[config.mk]
export PLATFORM = asap7
export DESIGN_NAME = bcd_display_scanner
export DESIGN_NICKNAME = d
export VERILOG_FILES = /design/src/rtl/bcd_display_scanner.sv
export SDC_FILE = /design/constraint.sdc
export NUM_CORES = 1
export LEC_CHECK = 0
export ABC_AREA = 0
export BUFFER_PORTS_ARGS = -buffer_cell BUFx3_ASAP7_75t_R
export CORE_UTILIZATION = 49
export CORNER = BC
export DETAILED_ROUTE_END_ITERATION = 16
export PLACE_DENSITY = 0.72
export RECOVER_POWER = 100
export SYNTH_ARGS = -nofsm -noshare
export SYNTH_HDL_FRONTEND = slang
export SYNTH_SLANG_ARGS = --single-unit
[constraint.sdc]
# times in ps, capacitances in fF
create_clock -name clk -period 490 [get_ports clk]
set_clock_uncertainty 5 [all_clocks]
set_input_delay 147 -clock clk [delete_from_list [all_inputs] [get_ports clk]]
set_output_delay 147 -clock clk [all_outputs]
set_load 10 [all_outputs]
[src/rtl/bcd_display_scanner.sv]
// bcd_display_scanner
//   Latches four BCD digits into a shadow register on a load strobe and scans
//   them onto a common-segment 4-digit 7-segment display. Each digit gets one
//   refresh slot of REFRESH_DIV cycles. All anodes are held off for the first
//   BLANK_CYC cycles of each slot to suppress ghosting. Leading zeros can
//   optionally be blanked.
//
//   Optional feature macro: DISP_DP_EN. When it is defined, the block adds a
//   per-digit decimal-point mask input and a dp output.
//
// Ports
//   clk          system clock
//   reset        synchronous, active-high reset (highest priority)
//   ones..thousands  BCD digit inputs, sampled only when load=1
//   load         single-cycle capture strobe for the shadow register
//   blank_lz     1 = blank leading zeros
//   dp_mask      (DISP_DP_EN) per-digit decimal-point enable, captured on load
//   seg          segments {g,f,e,d,c,b,a}, registered, polarity SEG_ACTIVE_LOW
//   dp           (DISP_DP_EN) decimal point, registered, polarity SEG_ACTIVE_LOW
//   an           digit anodes (an[0]=ones), registered, polarity AN_ACTIVE_LOW
//   digit_sel    slot currently being scanned
//   frame_done   one-cycle pulse on the slot 3 -> 0 wrap
module bcd_display_scanner #(
  parameter int REFRESH_DIV    = 50000,
  parameter int BLANK_CYC      = 16,
  parameter bit SEG_ACTIVE_LOW = 1'b1,
  parameter bit AN_ACTIVE_LOW  = 1'b1
) (
  input  logic       clk,
  input  logic       reset,
  input  logic [3:0] ones,
  input  logic [3:0] tens,
  input  logic [3:0] hundreds,
  input  logic [3:0] thousands,
  input  logic       load,
  input  logic       blank_lz,
`ifdef DISP_DP_EN
  input  logic [3:0] dp_mask,
  output logic       dp,
`endif
  output logic [6:0] seg,
  output logic [3:0] an,
  output logic [1:0] digit_sel,
  output logic       frame_done
);

  localparam int            PW  = $clog2(REFRESH_DIV);
  localparam logic [PW-1:0] TC  = PW'(REFRESH_DIV - 1);
  localparam logic [PW-1:0] BLK = PW'(BLANK_CYC);

  function automatic logic [6:0] dec7(input logic [3:0] d);
    case (d)
      4'd0:    dec7 = 7'h3F;
      4'd1:    dec7 = 7'h06;
      4'd2:    dec7 = 7'h5B;
      4'd3:    dec7 = 7'h4F;
      4'd4:    dec7 = 7'h66;
      4'd5:    dec7 = 7'h6D;
      4'd6:    dec7 = 7'h7D;
      4'd7:    dec7 = 7'h07;
      4'd8:    dec7 = 7'h7F;
      4'd9:    dec7 = 7'h6F;
      default: dec7 = 7'h79;  // non-BCD shows "E"
    endcase
  endfunction

  logic [PW-1:0]   cnt_q, cnt_d;
  logic [1:0]      sel_q, sel_d;
  logic            fd_q, fd_d;
  logic [3:0][3:0] shd_q, shd_d;  // [0]=ones .. [3]=thousands
  logic [6:0]      seg_q, seg_d;
  logic [3:0]      an_q, an_d;
  logic            tc, guard, act;
  logic [3:0]      lzb;           // per-digit leading-zero blank
`ifdef DISP_DP_EN
  logic [3:0]      dpm_q, dpm_d;
  logic            dp_q, dp_d;
`endif

  always_comb begin
    tc    = (cnt_q == TC);
    cnt_d = tc ? '0 : cnt_q + 1'b1;
    sel_d = tc ? sel_q + 2'd1 : sel_q;
    fd_d  = tc && (sel_q == 2'd3);
    shd_d = load ? {thousands, hundreds, tens, ones} : shd_q;
`ifdef DISP_DP_EN
    dpm_d = load ? dp_mask : dpm_q;
`endif

    // A digit is blanked only if it and every digit above it is zero. Invalid
    // codes are nonzero, so they break the chain. Ones is never blanked.
    lzb    = 4'b0000;
    lzb[3] = blank_lz && (shd_q[3] == 4'd0);
    for (int k = 2; k >= 1; k--)
      lzb[k] = lzb[k+1] && (shd_q[k] == 4'd0);

    guard = (cnt_q < BLK);
    act   = !guard && !lzb[sel_q];

    seg_d = (act ? dec7(shd_q[sel_q]) : 7'h00) ^ {7{SEG_ACTIVE_LOW}};
    an_d  = (act ? (4'b0001 << sel_q) : 4'b0000) ^ {4{AN_ACTIVE_LOW}};
`ifdef DISP_DP_EN
    dp_d  = (!guard && dpm_q[sel_q]) ^ SEG_ACTIVE_LOW;
`endif
  end

  always_ff @(posedge clk) begin
    if (reset) begin
      cnt_q <= '0;
      sel_q <= 2'd0;
      fd_q  <= 1'b0;
      shd_q <= '0;
      seg_q <= {7{SEG_ACTIVE_LOW}};
      an_q  <= {4{AN_ACTIVE_LOW}};
`ifdef DISP_DP_EN
      dpm_q <= 4'b0000;
      dp_q  <= SEG_ACTIVE_LOW;
`endif
    end else begin
      cnt_q <= cnt_d;
      sel_q <= sel_d;
      fd_q  <= fd_d;
      shd_q <= shd_d;
      seg_q <= seg_d;
      an_q  <= an_d;
`ifdef DISP_DP_EN
      dpm_q <= dpm_d;
      dp_q  <= dp_d;
`endif
    end
  end

  assign seg        = seg_q;
  assign an         = an_q;
  assign digit_sel  = sel_q;
  assign frame_done = fd_q;
`ifdef DISP_DP_EN
  assign dp         = dp_q;
`endif

endmodule

# Word-level counts from Yosys, hierarchy flattened
# Memories as Yosys holds them, arrays and structs flattened.
# Index checks and enable logic that the tools add are counted.
# Widths: inputs -> output; s select.
# word_totals
regBits,46
rom_bits,112
n_memories,1
# mem_list
name,words,word_bits,read_ports,rd_clocked_by_memory_dff,wr,line,text
(no name shown),16,7,1,0,0,52,case (d)
# op_classes
add_sub_neg,2
n_lt_le_gt_ge,2
n_eq_ne,2
shifts,1
muxes,6
bitwise_logic,2
reduce_logical,11
# ops
cell,count
$add 16x1->16 const B,1
$eq 16x16->1 const B,1
$lt 16x5->1 const B,1
$logic_not 4->1,3
$bmux 4 s2,1
$mux 4,2
$mux 7,1
$not 7->7,1
$logic_and 1x1->1,5
$not 4->4,1
$shl 1x2->4 const A,1
$lt 2x3->1 const B,1
$add 2x1->2 const B,1
$bmux 1 s2,1
$eq 2x2->1 const B,1
$logic_not 1->1,2
$reduce_or 2->1,1
$mux 1,1

# Longest topological paths before layout
# Gate-level depths: netlist of run 1.
# depth
depth_word,10
ltp_mapped,6
mapped_depth_nobuf,5

# Least setup slack after synthesis of run 1
# Ideal clock, no wire load.
# synth_timing
path_type,in2reg
start,input blank_lz
end,register an_q[0] (netlist: an[0])
arrival_time_ps,250.5
required_time_ps,474.8
setup_slack_ps,224.3
stages,5
cell_sequence,AND5x1 -> OA211x2 -> OR3x1 -> BUFx3 -> OR3x1
# synth_between
elab_chain_len,9
# synth_rtl
item,line,text
from (decl),36,"input logic blank_lz,"
$logic_and 1x1->1 *,93,lzb[3] = blank_lz && (shd_q[3] == 4'd0);
$logic_and 1x1->1 (2 in series),95,lzb[k] = lzb[k+1] && (shd_q[k] == 4'd0);
$bmux 1 s2 *,98,act = !guard && !lzb[sel_q];
$mux 1 (not written as such) *,98,
$logic_not 1->1 *,98,
$logic_and 1x1->1 *,98,
$mux 4 *,101,an_d = (act ? (4'b0001 << sel_q) : 4'b0000) ^ {4{AN_ACTIVE_LOW}};
$not 4->4 (no line) *,n/a,
to (signal assigned),114,an_q <= {4{AN_ACTIVE_LOW}};
to (signal assigned),125,an_q <= an_d;
to (decl),72,"logic [3:0] an_q, an_d;"
# Mark *: on every way between the ends. The rest lies on a longest branch, timed or not. The select of a mux whose other input is x is not followed.
# A chain may end at the register's enable or synchronous reset.

# Final worst setup path of run 1
# layout_timing
start,register sel_q[0] (netlist: digit_sel[0])
end,output digit_sel[0]
# layout_rtl
item,line,text
from (decl),68,"logic [1:0] sel_q, sel_d;"
from (signal assigned),121,sel_q <= sel_d;
to (decl),43,"output logic [1:0] digit_sel,"
# No word-level cell between the ends.

==> results.sh, run 1 <==
export IMPL_clockBufferDepth=2
export IMPL_r2r_start="digit_sel[0]"
export IMPL_worstSetupStartpointType="flip-flop"
export IMPL_yosysMostFrequentCell="DFFHQNx1"
export IMPL_ir_drop_v=0.00138
export IMPL_grt_pass1_vias=1675
export IMPL_clock_sinks=46
export IMPL_r2r_end="seg[4]"
export IMPL_fin_cells=309
export IMPL_synthesis_nets=244
export IMPL_register_area_sq_um=13.4
export IMPL_vias=1899
export IMPL_yosys_area_top_type_share_pct=44.9
export IMPL_cts_tree="built"
export IMPL_fillers=350
export IMPL_p_leak_uw=0.0212
export IMPL_postSynth_asyncResetShare_pct=0
export IMPL_htreeDepth=2
export IMPL_place_inst=303
export IMPL_synthCells=224
export IMPL_cts_setup_buffers=0
export IMPL_yosysSeqAreaShare_pct=44.9
export IMPL_power_density_nw_per_um2=7060
export IMPL_drtAntennaViolNets=0
export IMPL_routed_wl_um=432
export IMPL_initialDrtViolationCount=27
export IMPL_synth_cell_type_count=30
export IMPL_fmaxAchievable_mhz=2860
export IMPL_yosys_area_top_type="DFFHQNx1"
export IMPL_hp_class="reg2reg"
export IMPL_critPathCaptureType="output pin"
export IMPL_ys_ff_latch=46
export IMPL_gp_congestion=0.526
export IMPL_r2r_cells=5
export IMPL_io_pins=34
export IMPL_worstMarginPinSlew_ps=184
export IMPL_yosys_top_cells_area="DFFHQNx1 (45%), NAND2x1 (10%), OA211x2 (9.8%)"
export IMPL_clk_pin_slew_ps=27
export IMPL_crit_fanout=21
export IMPL_area_delta_synth_final_pct=13.4
export IMPL_dr_pass1_iters=3
export IMPL_cts_root_buffer="BUFx2"
export IMPL_wire_per_inst_um=1.40
export IMPL_multiInputGateArea_sq_um=14.6
export IMPL_holdWs_ps=43.0
export IMPL_fin_crit_sh_pct=71.4
export IMPL_avgSynthCellArea_sq_um=0.133
export IMPL_final_hold_viol_count=0
export IMPL_grt_pass1_wl_um=718
export IMPL_synth_flop_cell="DFFHQNx1"
export IMPL_maxCapViolCount=0
export IMPL_port_buffers=33
export IMPL_status="completed"
export IMPL_critPathLaunch="digit_sel[0]"
export IMPL_initial_core_util_pct=50.8
export IMPL_fin_util_pct=57.6
export IMPL_cts_hold_buf=0
export IMPL_clock_latency_ps=40
export IMPL_grt_overflow=0
export IMPL_netlist_area_sq_um=29.8
export IMPL_rrSetupSlack_ps=242
export IMPL_synth_common_cells="DFFHQNx1 (46), NAND2x1 (35), OA211x2 (25)"
export IMPL_nets=274
export IMPL_finalSetupViolations=0
export IMPL_tns_ps=0
export IMPL_cts_repair_resized=0
export IMPL_track_usage_pct=5.60
export IMPL_die_y_um=9.80
export IMPL_place_detailed_hpwl_um=328
export IMPL_die_w_um=9.80
export IMPL_ys_warn_count=1
export IMPL_n_antenna_cell=0
export IMPL_worstPathArrival_ps=198
export IMPL_cp_endpoint="digit_sel[0]"
export IMPL_rsz0062_at_grt="no"
export IMPL_drive_gt1_share_pct=34.4
export IMPL_core_sq_um=58.8
export IMPL_fin_crit_ps=350
export IMPL_grt_max_degree=33
export IMPL_cts_made_buffers=5
export IMPL_crit_type="reg2out"
export IMPL_timing_slew_headroom_pct=42.5
export IMPL_maxSlewViolCount=0
export IMPL_num_rows=28
export IMPL_vias_per_cell=6.15
export IMPL_dieArea_sq_um=96.1
export IMPL_post_route_drc_count=0
export IMPL_cp_data_required_time_ps=338
[layer usage]
metal  vias to the layer above  wire, um  GRT usage (%)
M3                          61       187           9.47
M1                         832         -              -
M7                           -         0              0
M2                         992       198           13.4
M6                           0         0              0
M5                           0        12           1.79
M4                          14        33           2.97
[worst max-delay path, stage by stage, from the launching register on]
cell and delay [ps]:
DFFHQNx1 90, INVx1 30, BUFx2 34
[registers in the layout, indices dropped and copies added (netlist names)]
| signal | count |
|---|---|
| an | 4 |
| digit_sel | 2 |
| frame_done | 1 |
| shd_q | 16 |
| seg | 7 |
| cnt_q | 16 |
[cell families after synthesis]
logic type | count (synthesis) | synth area share [%]
AO/OA/AOI/OAI | 45 | 17.5
buffers and inverters | 35 | 6.25
XOR/XNOR | 3 | 1.61
flip-flops | 46 | 44.9
adder cells (fa/ha/maj) | 1 | 0.440
AND/OR/NAND/NOR | 94 | 29.2
[worst min path at each step]
stage / startpoint / to / slack (ps) / cells past startpoint
5_1_grt: cnt_q[3] / cnt_q[3] / 45 / 2
4_1_cts: cnt_q[13] / cnt_q[13] / 44 / 1
3_3_place_gp: cnt_q[13] / cnt_q[13] / 43 / 1
3_5_place_dp: cnt_q[3] / cnt_q[3] / 43 / 2
2_1_floorplan: cnt_q[4] / cnt_q[4] / 40 / 2
6_report: cnt_q[13] / cnt_q[13] / 43 / 1
[final cells by class]
type / instances / share of cell area (%)
Multi-Input combinational cell: 143 / 43.0
Sequential cell: 46 / 39.6
Timing Repair Buffer: 33 / 7.88
Tap cell: 56 / 4.82
Inverter: 25 / 3.23
Clock buffer: 6 / 1.42
[layout by cell type (no fill, tap or decap), drive strengths merged, types with 2 or more instances in the layout]
cell type,n
OR4,4
AOI21,2
AND5,4
AND3,14
OA211,25
AND2,3
OR3,14
DFFHQN,46
AND4,3
XNOR2,2
AO21,9
BUF,39
AO211,2
INV,25
NOR2,4
OAI21,5
NAND2,35
OR5,3
OR2,9
[where the power goes]
group,internal (uW),total [uW],switching [uW]
Combinational,16.4,28.3,11.8
Sequential,145,150,4.71
Clock,18.8,61.2,42.3
Total,180,239,58.9
[metrics by stage]
stage	instance area [sq um]	power (uW)	setup WS [ps]
finish	33.9	239	140
global route	33.9	245	130
CTS	34.1	240	143
detailed placement	33.6	184	190
global placement	33.6	183	193
floorplan	29.8	177	224
(Power assumes the default switching activity.)
==> run 2: changes to the inputs <==
--- a/config.mk
+++ b/config.mk
@@ -5,12 +5,12 @@
 export SDC_FILE = /design/constraint.sdc
 export NUM_CORES = 1
 export LEC_CHECK = 0
-export ABC_AREA = 0
+export ABC_AREA = 1
 export BUFFER_PORTS_ARGS = -buffer_cell BUFx3_ASAP7_75t_R
 export CORE_UTILIZATION = 49
 export CORNER = BC
 export DETAILED_ROUTE_END_ITERATION = 16
-export PLACE_DENSITY = 0.72
+export PLACE_DENSITY = 0.73
 export RECOVER_POWER = 100
 export SYNTH_ARGS = -nofsm -noshare
 export SYNTH_HDL_FRONTEND = slang
==> constraint.sdc (replaced) <==
# times in ps, capacitances in fF
create_clock -name clk -period 310 [get_ports clk]
set_clock_uncertainty 5 [all_clocks]
set_input_delay 93 -clock clk [delete_from_list [all_inputs] [get_ports clk]]
set_output_delay 93 -clock clk [all_outputs]
set_load 10 [all_outputs]
==> run 2 against run 1 <==
Combinational power increased by 68%; synthesized cell count is 23% higher; critical path depth unchanged; count of clock-buffer cells in the layout rose by 2; critical path type unchanged; largest cell class unchanged.
==> results.sh, run 2 <==
export IMPL_worstPathArrival_ps=157
export IMPL_hold_path_end="cnt_q[0]"
export IMPL_yosys_top_cells_area="DFFHQNx1 (37%), NOR2x1 (10%), NAND2x1 (9.9%)"
export IMPL_worstMarginPinSlew_ps=78.4
export IMPL_hold_depth=1
export IMPL_wl_m3_um=189
export IMPL_gp_congestion=0.517
export IMPL_grtUsagem4_pct=2.76
export IMPL_synthesis_nets=296
export IMPL_die_w_um=10.6
export IMPL_final_common_cell="DFFHQNx1"
export IMPL_hp_class="reg2reg"
export IMPL_timing_slew_headroom_pct=75.5
export IMPL_clockBufferDepth=2
export IMPL_vias=2073
export IMPL_cts_made_buffers=5
export IMPL_power_uw=400
export IMPL_die_y_um=10.6
export IMPL_yosysMostFrequentCell="DFFHQNx1"
export IMPL_grt_pass1_vias=2012
export IMPL_nets=330
export IMPL_cts_root_buffer="BUFx2"
export IMPL_fin_crit_ps=255
export IMPL_r2r_cells=8
export IMPL_synth_cell_type_count=27
export IMPL_power_density_nw_per_um2=9970
export IMPL_track_usage_pct=5.52
export IMPL_grt_overflow=0
export IMPL_r2r_end="an[3]"
export IMPL_clock_sinks=46
export IMPL_busiest_layer="M2"
export IMPL_route_m4_wl_um=36
export IMPL_hold_path_startpoint="cnt_q[0]"
export IMPL_routed_wl_um=458
export IMPL_port_buffers=33
export IMPL_synth_fa_ha_area_share_pct=0
export IMPL_area_delta_synth_final_pct=10.2
export IMPL_synth_comb_area_leader="simple AND/OR/NAND/NOR gates"
export IMPL_tns_ps=0
export IMPL_synth_flop_cell="DFFHQNx1"
export IMPL_fmaxAchievable_mhz=3920
export IMPL_place_inst=365
export IMPL_clk_pin_slew_ps=30
export IMPL_synth_xor_area_share_pct=4.41
export IMPL_io_pins=34
export IMPL_maxCapViolCount=0
export IMPL_avgSynthCellArea_sq_um=0.132
export IMPL_yosys_area_top_type_share_pct=36.9
export IMPL_r2r_start="digit_sel[0]"
export IMPL_ys_ff_latch=46
export IMPL_wire_per_inst_um=1.23
export IMPL_cts_hold_buf=0
export IMPL_final_hold_viol_count=0
export IMPL_cp_data_required_time_ps=212
export IMPL_fin_crit_sh_pct=82.3
export IMPL_dr_pass1_iters=2
export IMPL_synth_common_cells="DFFHQNx1 (46), NOR2x1 (42), NAND2x1 (41)"
export IMPL_wl_m2_um=217
export IMPL_ys_warn_count=1
export IMPL_htreeDepth=2
export IMPL_synthCells=276
export IMPL_synth_simple_gate_area_share_pct=35.7
export IMPL_rrSetupSlack_ps=91
export IMPL_yosys_area_top_type="DFFHQNx1"
export IMPL_crit_type="reg2out"
export IMPL_p_leak_uw=0.0248
export IMPL_post_route_drc_count=0
export IMPL_worstSetupStartpointType="flip-flop"
export IMPL_clock_latency_ps=42
export IMPL_rsz0062_at_grt="no"
export IMPL_ir_drop_v=0.00265
export IMPL_initial_core_util_pct=50.6
export IMPL_initialDrtViolationCount=21
export IMPL_cts_repair_resized=0
export IMPL_fin_util_pct=55.8
export IMPL_placed_area_sq_um=40.1
export IMPL_dieArea_sq_um=113
export IMPL_yosysSeqAreaShare_pct=36.9
export IMPL_drtAntennaViolNets=0
export IMPL_grt_use_m3_pct=9.38
export IMPL_m2_usage_pct=12.9
export IMPL_finalSetupViolations=0
export IMPL_place_detailed_hpwl_um=371
export IMPL_synth_compound_area_share_pct=14.7
export IMPL_fillers=397
export IMPL_cts_tree="built"
export IMPL_netlist_area_sq_um=36.4
export IMPL_num_rows=31
export IMPL_fin_cells=373
export IMPL_vias_per_cell=5.56
export IMPL_core_sq_um=71.9
export IMPL_cts_setup_buffers=0
export IMPL_finalInstanceArea_sq_um=40.1
export IMPL_critPathLaunch="digit_sel[1]"
export IMPL_layout_common_cells="DFFHQNx1 (46), NOR2x1 (45), NAND2x1 (45)"
export IMPL_grt_max_degree=26
export IMPL_status="completed"
export IMPL_drive_gt1_share_pct=32.5
export IMPL_crit_fanout=10
export IMPL_maxSlewViolCount=0
export IMPL_n_antenna_cell=0
export IMPL_grt_pass1_wl_um=815
export IMPL_critPathCaptureType="output pin"
export IMPL_postSynth_asyncResetShare_pct=0
-- run 2: routing by layer --
layer,vias to the layer above,part of all wire [%]
M1,923,-
M2,1066,47
M3,70,41
M4,14,7.9
M5,0,3.3
M6,0,0
M7,-,0
-- run 2: area by class of cell --
type	count	area, sq um	area share (%)
multi-input cells	185	19.5	48.6
flip-flops and latches	46	13.4	33.5
repair buffers	37	2.99	7.45
well taps	62	1.81	4.51
inverters	35	1.68	4.18
clock buffers	8	0.714	1.78
-- run 2: worst max-delay path by stage --
stage | end | slack (ps) | cells after the start
after detailed placement | shd_q[6] | 102 | 5
after CTS | digit_sel[1] | 53 | 2
after global placement | shd_q[6] | 102 | 5
final | digit_sel[1] | 55 | 2
after floorplan | shd_q[13] | 93 | 5
after global routing | digit_sel[1] | 49 | 2
-- run 2: power breakdown --
part	internal (uW)	switching, uW
Combinational	24.2	23.3
Sequential	229	6.98
Clock	45.1	71.3
Total	298	102
-- run 2: metrics by stage --
step / worst slack, ps / hold WS, ps
after CTS: 53.3 / 45.4
after global routing: 48.6 / 43.3
final: 54.8 / 42.1
after global placement: 102 / 43.9
after detailed placement: 102 / 44.2
after floorplan: 92.7 / 42.3
-- run 2: critical path, stage by stage, from the launching register on --
cell      delay [ps]
DFFHQNx1          65
INVx5             23
BUFx3             26
-- run 2: cells by family after synthesis --
| kind of cell | count (synthesis) |
|---|---|
| compound gates | 48 |
| buf+inv | 45 |
| simple gates | 127 |
| xor+xnor | 10 |
| flops | 46 |
